`src/rtl/rom_day4_scanner.sv`:
```
// Sweeps the Day 4 flag ROM once per start and accumulates the popcount of every word.
// Optional macro ROM_SCAN_POPCNT_PIPE_EN registers the popcount (extra valid stage v2).
module rom_day4_scanner #(
    parameter int unsigned WIDTH  = 32,
    parameter int unsigned DEPTH  = 12224,
    parameter int unsigned ADDR_W = 14,
    parameter int unsigned SUM_W  = 20
) (
    input  logic              clk,
    input  logic              rst,
    input  logic              start,
    output logic [ADDR_W-1:0] rom_addr,
    input  logic [WIDTH-1:0]  rom_data,
    output logic              busy,
    output logic              done,
    output logic [SUM_W-1:0]  total
);

    typedef enum logic [1:0] {IDLE, RUN, DRAIN, DONE} state_t;

    localparam logic [ADDR_W-1:0] LAST_ADDR = ADDR_W'(DEPTH - 1);

    state_t             state;
    state_t             state_next;
    logic               v1;
    logic               issue_c;
    logic               start_ok_c;
    logic               drain_clear_c;
    logic               acc_en_c;
    logic [SUM_W-1:0]   acc_val_c;
    logic [SUM_W-1:0]   pop_c;

    // Full-width population count, zero-extended to the accumulator width.
    function automatic logic [SUM_W-1:0] popcount(input logic [WIDTH-1:0] d);
        logic [SUM_W-1:0] c;
        c = '0;
        for (int i = 0; i < int'(WIDTH); i++) begin
            c = c + SUM_W'(d[i]);
        end
        return c;
    endfunction

    assign pop_c = popcount(rom_data);

`ifdef ROM_SCAN_POPCNT_PIPE_EN
    logic             v2;
    logic [SUM_W-1:0] pop_q;

    // Registered popcount stage; v2 follows v1 by one cycle.
    always_ff @(posedge clk or posedge rst) begin
        if (rst) begin
            v2    <= 1'b0;
            pop_q <= '0;
        end else begin
            v2    <= v1;
            pop_q <= pop_c;
        end
    end

    assign acc_en_c      = v2;
    assign acc_val_c     = pop_q;
    // In DRAIN nothing new is issued, so only v1 can still refill v2.
    assign drain_clear_c = ~v1;
`else
    assign acc_en_c      = v1;
    assign acc_val_c     = pop_c;
    // v1 is the only stage and always retires on this edge in DRAIN.
    assign drain_clear_c = 1'b1;
`endif

    // Next-state and per-cycle control.
    always_comb begin
        state_next = state;
        issue_c    = 1'b0;
        start_ok_c = 1'b0;
        case (state)
            IDLE, DONE: begin
                if (start) begin
                    start_ok_c = 1'b1;
                    state_next = RUN;
                end
            end
            RUN: begin
                issue_c = 1'b1;
                if (rom_addr == LAST_ADDR) begin
                    state_next = DRAIN;
                end
            end
            DRAIN: begin
                if (drain_clear_c) begin
                    state_next = DONE;
                end
            end
            default: state_next = IDLE;
        endcase
    end

    // State, address, flags and accumulator registers.
    always_ff @(posedge clk or posedge rst) begin
        if (rst) begin
            state    <= IDLE;
            rom_addr <= '0;
            busy     <= 1'b0;
            done     <= 1'b0;
            total    <= '0;
            v1       <= 1'b0;
        end else begin
            state <= state_next;
            busy  <= (state_next == RUN) || (state_next == DRAIN);
            done  <= (state_next == DONE);
            v1    <= issue_c;
            if (start_ok_c) begin
                rom_addr <= '0;
            end else if (issue_c && (rom_addr != LAST_ADDR)) begin
                rom_addr <= rom_addr + ADDR_W'(1);
            end
            if (start_ok_c) begin
                total <= '0;
            end else if (acc_en_c) begin
                total <= total + acc_val_c;
            end
        end
    end

endmodule

```
`config.mk`:
```
export PLATFORM = ihp-sg13g2
export DESIGN_NAME = rom_day4_scanner
export DESIGN_NICKNAME = d
export VERILOG_FILES = /design/src/rtl/rom_day4_scanner.sv
export SDC_FILE = /design/constraint.sdc
export NUM_CORES = 1
export LEC_CHECK = 0
export BUFFER_PORTS_ARGS = -buffer_cell sg13g2_buf_2
export CORE_UTILIZATION = 55
export CTS_CLUSTER_SIZE = 8
export DETAILED_ROUTE_END_ITERATION = 16
export PLACE_DENSITY_LB_ADDON = 0.05
export SLEW_MARGIN = 20
export SYNTH_ARGS = -nofsm -noshare
export SYNTH_HDL_FRONTEND = slang
export SYNTH_SLANG_ARGS = --single-unit
```
`constraint.sdc`:
```
create_clock -name clk -period 3.3 [get_ports clk]
set_input_delay 0.165 -clock clk [delete_from_list [all_inputs] [get_ports clk]]
set_output_delay 0.165 -clock clk [all_outputs]
set_load 0.02 [all_outputs]
```
==> results.toml, run 1 <==
[worst_setup_path]
path_common_cell = "xnor2_1"
r2r_cells = 12
worstPathCellList = "buf_2 -> xnor2_1 -> xnor2_1 -> xnor2_1 -> xnor2_1 -> xor2_1 -> xor2_1 -> a21o_1 -> nand4_1 -> xor2_1 -> a221oi_1 -> nor3_1 -> a21oi_2 -> buf_1 -> nor4_2 -> mux2_1"
critPathKind = "primary input to register"
rrSetupSlack_ns = 0.67
reg2reg_from = "total[0]$_DFFE_PP0P_"
path_delay_family = "XOR/XNOR gates"
slowest_delay_ns = 0.33
cp_num_cells = 16
endpoint_kind = "register"
rr_endpoint = "total[14]$_DFFE_PP0P_"
worst_ep_arrival_time_ns = 2.90
required_ns = 3.41
slowest_stage = "xor2_1"
crit_path_start_kind = "primary input"
cp_max_fo = 7
crit_buf_inv = 2

[outcome]
status = "completed"

[die]
initial_core_util = 0.575
die_height_um = 141
dieArea_um2 = 20000
die_w_um = 141
rows = 27
io_pins = 71
core_area_um2 = 10800
n_tap_cell = 0

[sta]
fin_skew_ns = 0.00433
setup_viol = 0
worst_pin_slew_ns = 0.297
setup-tns-final_ns = 0
rsz0062_at_grt = "false"
setup_ws_ns = 0.514
layout_min_cycle_time_ns = 2.79
min_period_over_period = 0.844
finalHoldViolations = 0
slew_violations = 0
relSlewSlack = 0.882
fmax_mhz = 359
drv_fanout = 0

[routing]
wl_per_cell_um = 20.9
dr_total_vias = 3129
drt-initial-drc-count = 165
ant_nets = 0
wirelength_um = 11200
drc = 0
viasPerCell = 5.83
drt-metal2-wl_um = 6230
top_layer = "Metal4"
dr_wl_metal4_um = 209
dr_wl_metal3_um = 4760
dr.pass1.iters = 4

[synth]
synth_top_area_cell = "dfrbpq_1"
synth_area_leaders = "dfrbpq_1 31%, xnor2_1 14%, nor2_1 6.9%"
ys_seq_area_frac = 0.307
synth.most_common_cell = "nor2_1"
post-synth-top-area-fraction = 0.307
yosys-top-cells-count = "59 x nor2_1, 58 x xnor2_1, 39 x dfrbpq_1, 37 x nand2_1"
syn_area_um2 = 6230
synth_cells = 456
syn_nets = 491
synth.distinct_cells = 34
yosys_warnings = 1
syn_avg_cell_area_um2 = 13.7
synth_flop_cell = "dfrbpq_1"
ys_ff_latch = 39

[cts]
postCtsSetupBuffers = 0
clock_latency_ns = 0.22
cts_sinks = 39
clockRootBuffer = "buf_4"
cts_buffers = 9
cts-htree-levels = 3
cts_tree = "done"
cts.path.max_buffers = 2
cts_hold_buf = 0
clk_pin_slew_ns = 0.04
post_cts_resized = 0

[worst_hold_path]
min-delay-start = "start"
whs_endpoint = "done$_DFF_PP0_"
hold_depth = 2
min_path_type = "primary input to register"

[global_route]
grt_first_pass_wirelength_um = 19100
gr-total-overflow = 0
grt_start_max_net_pins = 9
grt_usage = 0.0802
grt_pass1_vias = 3245
antenna_found_initial = 0

[placed_design]
place_ws_ns = 0.278
dp_hpwl_um = 9290
dp.cells = 527
place.gp.congestion = 0.536
place_area_um2 = 6810
port_buffers = 70

[job]
cap_violations = 0

[layout]
stdcell_count = 537
nets = 573
areaGrowthSynthToFinish_pct = 11.6
design_area_um2 = 6950
final_layout_size_suffix_gt1_frac = 0.168
diodes = 0
[cells by family (layout without fill, tap and decap cells)]
| kind of cell | Yosys count | count (layout) | share of synthesized area |
|---|---|---|---|
| xor gates and xnor gates | 73 | 73 | 0.170 |
| and+or+nand+nor | 204 | 204 | 0.295 |
| DFF | 39 | 39 | 0.307 |
| buffers and inverters | 41 | 122 | 0.0495 |
| AOI/OAI and AO/OA | 84 | 84 | 0.134 |
| muxes | 15 | 15 | 0.0443 |
[state kept, by name, indices dropped and copies added (netlist names)]
| register | count |
|---|---|
| total | 20 |
| rom_addr | 14 |
| state | 2 |
| acc_en_c | 1 |
| busy | 1 |
| done | 1 |
[layer usage]
metal	global-route usage	vias to the layer above
Metal5	0	-
Metal4	0	0
Metal3	0.124	54
Metal2	0.207	1347
Metal1	-	1728
[per-stage QoR]
stage | utilization | hold WS, ns
CTS | 0.642 | 0.122
detailed placement | 0.629 | 0.297
finish | 0.642 | 0.132
global route | 0.642 | 0.124
floorplan | - | 0.252
global placement | 0.629 | 0.290
[how the worst max path moves through the flow]
stage | startpoint | to | slack, ns
after floorplan | rom_data[7] | total[19]$_DFFE_PP0P_ | 0.77
after global placement | rom_data[7] | total[16]$_DFFE_PP0P_ | 0.42
after detailed placement | rom_data[7] | total[14]$_DFFE_PP0P_ | 0.28
after CTS | rom_data[7] | total[14]$_DFFE_PP0P_ | 0.53
after global routing | rom_data[13] | total[14]$_DFFE_PP0P_ | 0.28
final | rom_data[7] | total[14]$_DFFE_PP0P_ | 0.51
[cell type report]
type | count | area (um^2)
fillers | 592 | 3880
flip-flops and latches | 39 | 1910
inverters | 25 | 136
multi-input cells | 376 | 4010
repair buffers | 87 | 758
clock buffers | 9 | 131
clock inverters | 1 | 5.44
[cell usage in the layout (no fill, tap or decap), drive strengths merged, types with 15 or more instances in the layout]
cell type	n
mux2	15
o21ai	32
buf	96
xor2	15
nor3	18
inv	26
dfrbpq	39
a21oi	34
xnor2	58
nand2	38
nor2	59
[worst register-to-register path, stage delays in order (launching register included)]
cell	delay, ns
dfrbpq_1	0.24
xnor2_1	0.24
xor2_1	0.33
xor2_1	0.29
a21o_1	0.13
nand4_1	0.16
xor2_1	0.15
a221oi_1	0.13
nor3_1	0.13
a21oi_2	0.15
buf_1	0.19
nor4_2	0.19
mux2_1	0.19
Power of run 1 is left out: the tool's default activity adds up to more than one toggle a clock period on the data nets, which glitch-free logic cannot reach.
==> run 2: changes to the inputs <==
- clock period: 3.3 -> 2.88 ns (I/O delays scaled with it)
==> results.toml, run 2 (same netlist as run 1, synthesis figures left out) <==
[sta]
relSlewSlack = 0.892
fmax_mhz = 389
worst_pin_slew_ns = 0.270
setup_viol = 0
finalHoldViolations = 0
drv_fanout = 0
slew_violations = 0
layout_min_cycle_time_ns = 2.57
fin_skew_ns = 0.00465
rsz0062_at_grt = "false"
min_period_over_period = 0.893
setup-tns-final_ns = 0

[layout]
mostFrequentLayoutCell = "buf_2"
nets = 580
final.fill_count = 574
diodes = 0
seq_area_um2 = 1910
areaGrowthSynthToFinish_pct = 12.7
top_regs = "total x20, rom_addr x14, state x2"
final_layout_size_suffix_gt1_frac = 0.171
largest_register_ffs = 20
regMostFlops = "total"
mostFrequentLayoutCells = "72 x buf_2, 59 x nor2_1, 58 x xnor2_1, 39 x dfrbpq_1, 37 x nand2_1"
multiInputGateArea_um2 = 4010

[worst_hold_path]
min_path_type = "primary input to register"

[routing]
drc = 0
ant_nets = 0
viasPerCell = 5.83
wirelength_um = 11100
dr_total_vias = 3169
wl_per_cell_um = 20.4
dr.pass1.iters = 4
drt-initial-drc-count = 143

[global_route]
grt_usage = 0.0784
grt_first_pass_wirelength_um = 18700
grt_pass1_vias = 3323
gr-total-overflow = 0
antenna_found_initial = 0
grt_start_max_net_pins = 9

[placed_design]
place.gp.congestion = 0.537
port_buffers = 70
dp_hpwl_um = 9150

[cts]
cts-htree-levels = 3
cts_sinks = 39
cts_tree = "done"
clock_latency_ns = 0.22
cts_buffers = 9
cts_hold_buf = 0
post_cts_resized = 0
clockRootBuffer = "buf_4"
cts.path.max_buffers = 2
postCtsSetupBuffers = 0
clk_pin_slew_ns = 0.04

[die]
dieArea_um2 = 20000
io_pins = 71
rows = 27
die_height_um = 141
core_area_um2 = 10800
initial_core_util = 0.575
die_w_um = 141
n_tap_cell = 0

[worst_setup_path]
crit_path_start_kind = "primary input"
required_ns = 2.98
endpoint_kind = "register"
worst_ep_arrival_time_ns = 2.68
critPathKind = "primary input to register"
cp_max_fo = 6

[job]
cap_violations = 0

[outcome]
status = "completed"
[run 2: changes by cell type in the layout (fill, tap and decap cells not counted)]
cell,delta
buf_1,+4
buf_2,+2
buf_8,+1
[run 2: cell type report]
type | instances | area share
Multi-Input combinational cell | 376 | 0.571
Sequential cell | 39 | 0.272
Timing Repair Buffer | 94 | 0.118
Inverter | 25 | 0.0194
Clock buffer | 9 | 0.0186
Clock inverter | 1 | 0.000775
[run 2: final timing paths]
check,startpoint,to,slack [ns],depth (start not counted)
setup / recovery,rom_data[25],total[4]$_DFFE_PP0P_,0.31,15
hold / removal,start,done$_DFF_PP0_,0.11,2
max in group asynchronous,rst,total[14]$_DFFE_PP0P_,2.01,5
setup reg to reg,total[1]$_DFFE_PP0P_,total[14]$_DFFE_PP0P_,0.37,15
min in group asynchronous,rst,busy$_DFF_PP0_,0.17,2
hold reg to reg,rom_addr[11]$_DFFE_PP0P_,rom_addr[11]$_DFFE_PP0P_,0.30,2
[run 2: layer usage]
| layer | part of all wire | routed length (um) | global-route usage | vias to the layer above |
|---|---|---|---|---|
| Metal1 | - | - | - | 1745 |
| Metal2 | 0.54 | 5950 | 0.192 | 1374 |
| Metal3 | 0.44 | 4940 | 0.128 | 50 |
| Metal4 | 0.019 | 210 | 0 | 0 |
| Metal5 | 0 | 0 | 0 | - |
[run 2: worst max-delay path: stages]
cell      delay [ns]
buf_2           0.07
xnor2_1         0.13
xnor2_1         0.15
xnor2_1         0.22
xnor2_1         0.29
xor2_1          0.29
a21o_1          0.13
nand4_1         0.18
xor2_1          0.16
a221oi_1        0.24
buf_1           0.17
nor4_1          0.06
a221oi_1        0.22
a21o_1          0.16
a21oi_1         0.06
[run 2: through the flow]
step	cell area (um^2)	hold slack, ns	std cells	util	setup WS (ns)
finish	7020	0.106	544	0.648	0.307
CTS	7020	0.0982	544	0.648	0.337
detailed placement	6880	0.294	534	0.636	0.102
global placement	6880	0.290	534	0.636	0.213
floorplan	6230	0.231	456	-	0.372
global route	7020	0.0996	544	0.648	0.0475
Power of run 2 is left out for the same reason.
==> run 3: changes to the inputs <==
- PLACE_DENSITY: unset -> 0.84
- PLACE_DENSITY_LB_ADDON: 0.05 -> unset
==> results.toml, run 3 (same netlist as run 1, synthesis figures left out) <==
[outcome]
status = "completed"

[placed_design]
place.gp.congestion = 0.507
place_ws_ns = 0.00322
dp_hpwl_um = 9280
port_buffers = 70

[layout]
nets = 578
areaGrowthSynthToFinish_pct = 12.2
largest_register_ffs = 20
mostFrequentLayoutCells = "72 x buf_2, 59 x nor2_1, 58 x xnor2_1, 39 x dfrbpq_1, 37 x nand2_1"
diodes = 0
final.fill_count = 579
top_regs = "total x20, rom_addr x14, state x2"
regMostFlops = "total"
mostFrequentLayoutCell = "buf_2"
final_layout_size_suffix_gt1_frac = 0.170

[die]
rows = 27
die_w_um = 141
dieArea_um2 = 20000
core_area_um2 = 10800
initial_core_util = 0.575
die_height_um = 141
io_pins = 71
n_tap_cell = 0

[routing]
drc = 0
wirelength_um = 11300
wl_per_cell_um = 20.8
drt-initial-drc-count = 281
dr_total_vias = 3168
dr.pass1.iters = 4
ant_nets = 0
viasPerCell = 5.85

[global_route]
antenna_found_initial = 0
gr-total-overflow = 0
grt_pass1_vias = 3229
grt_start_max_net_pins = 9
grt_first_pass_wirelength_um = 18500
grt_usage = 0.0784

[cts]
cts-htree-levels = 3
cts.path.max_buffers = 2
cts_tree = "done"
clock_latency_ns = 0.22
cts_sinks = 39
clk_pin_slew_ns = 0.04
cts_buffers = 9
clockRootBuffer = "buf_4"

[sta]
setup-tns-final_ns = 0
relSlewSlack = 0.882
min_period_over_period = 0.915
drv_fanout = 0
layout_min_cycle_time_ns = 2.64
fmax_mhz = 379
worst_pin_slew_ns = 0.295
setup_ws_ns = 0.244
slew_violations = 0
holdWs_ns = 0.104
fin_skew_ns = 0.00676
finalHoldViolations = 0
rsz0062_at_grt = "false"
setup_viol = 0

[worst_setup_path]
r2r_cells = 15
endpoint_kind = "register"
worst_ep_arrival_time_ns = 2.74
cp_max_fo = 7
required_ns = 2.98
critPathKind = "register to register"
crit_path_start_kind = "register"

[worst_hold_path]
hold_depth = 2
min_path_type = "primary input to register"

[job]
cap_violations = 0
## run 3: repair_timing
action	CTS	global route
gates resized for setup	0	0
hold buffers	0	0
endpoints found under the setup margin	0	9
setup buffers	0	1
## run 3: worst paths after layout
check                                      endpoint  slack (ns)                      from
setup / recovery              total[19]$_DFFE_PP0P_        0.24      total[1]$_DFFE_PP0P_
hold / removal                       done$_DFF_PP0_        0.10                     start
setup reg to reg              total[19]$_DFFE_PP0P_        0.24      total[1]$_DFFE_PP0P_
hold reg to reg            rom_addr[11]$_DFFE_PP0P_        0.32  rom_addr[11]$_DFFE_PP0P_
max in group asynchronous     total[10]$_DFFE_PP0P_        2.18                       rst
min in group asynchronous   rom_addr[1]$_DFFE_PP0P_        0.19                       rst
## run 3: cell type report
class / count / area (um^2) / share of cell area
flip-flops and latches: 39 / 1910 / 0.273
repair buffers: 92 / 798 / 0.114
multi-input cells: 376 / 4010 / 0.573
clock inverters: 1 / 5.44 / 0.000779
clock buffers: 9 / 131 / 0.0187
inverters: 25 / 136 / 0.0195
## run 3: per-layer routing
layer   global-route usage  up-vias  wire, um
Metal3               0.110       57      4340
Metal1                   -     1739         -
Metal5                   0        -         0
Metal4            0.000930        0       299
Metal2               0.215     1372      6620
## run 3: stage by stage
step                cells  area [um^2]  utilization
floorplan             456         6230            -
global placement      531         6840        0.632
detailed placement    531         6840        0.632
CTS                   541         6980        0.645
global route          542         6990        0.646
finish                542         6990        0.646
## run 3: worst max-delay path, cell delays in order, from the launching register on
cell	delay [ns]
dfrbpq_1	0.23
inv_1	0.05
a21o_1	0.15
xnor2_1	0.13
xor2_1	0.15
or3_1	0.13
nand4_1	0.16
nor2b_1	0.12
xnor2_1	0.14
o21ai_1	0.18
a21oi_1	0.20
nor3_1	0.19
a21oi_2	0.15
buf_2	0.16
nor4_2	0.17
mux2_1	0.19
Power of run 3 is left out for the same reason.
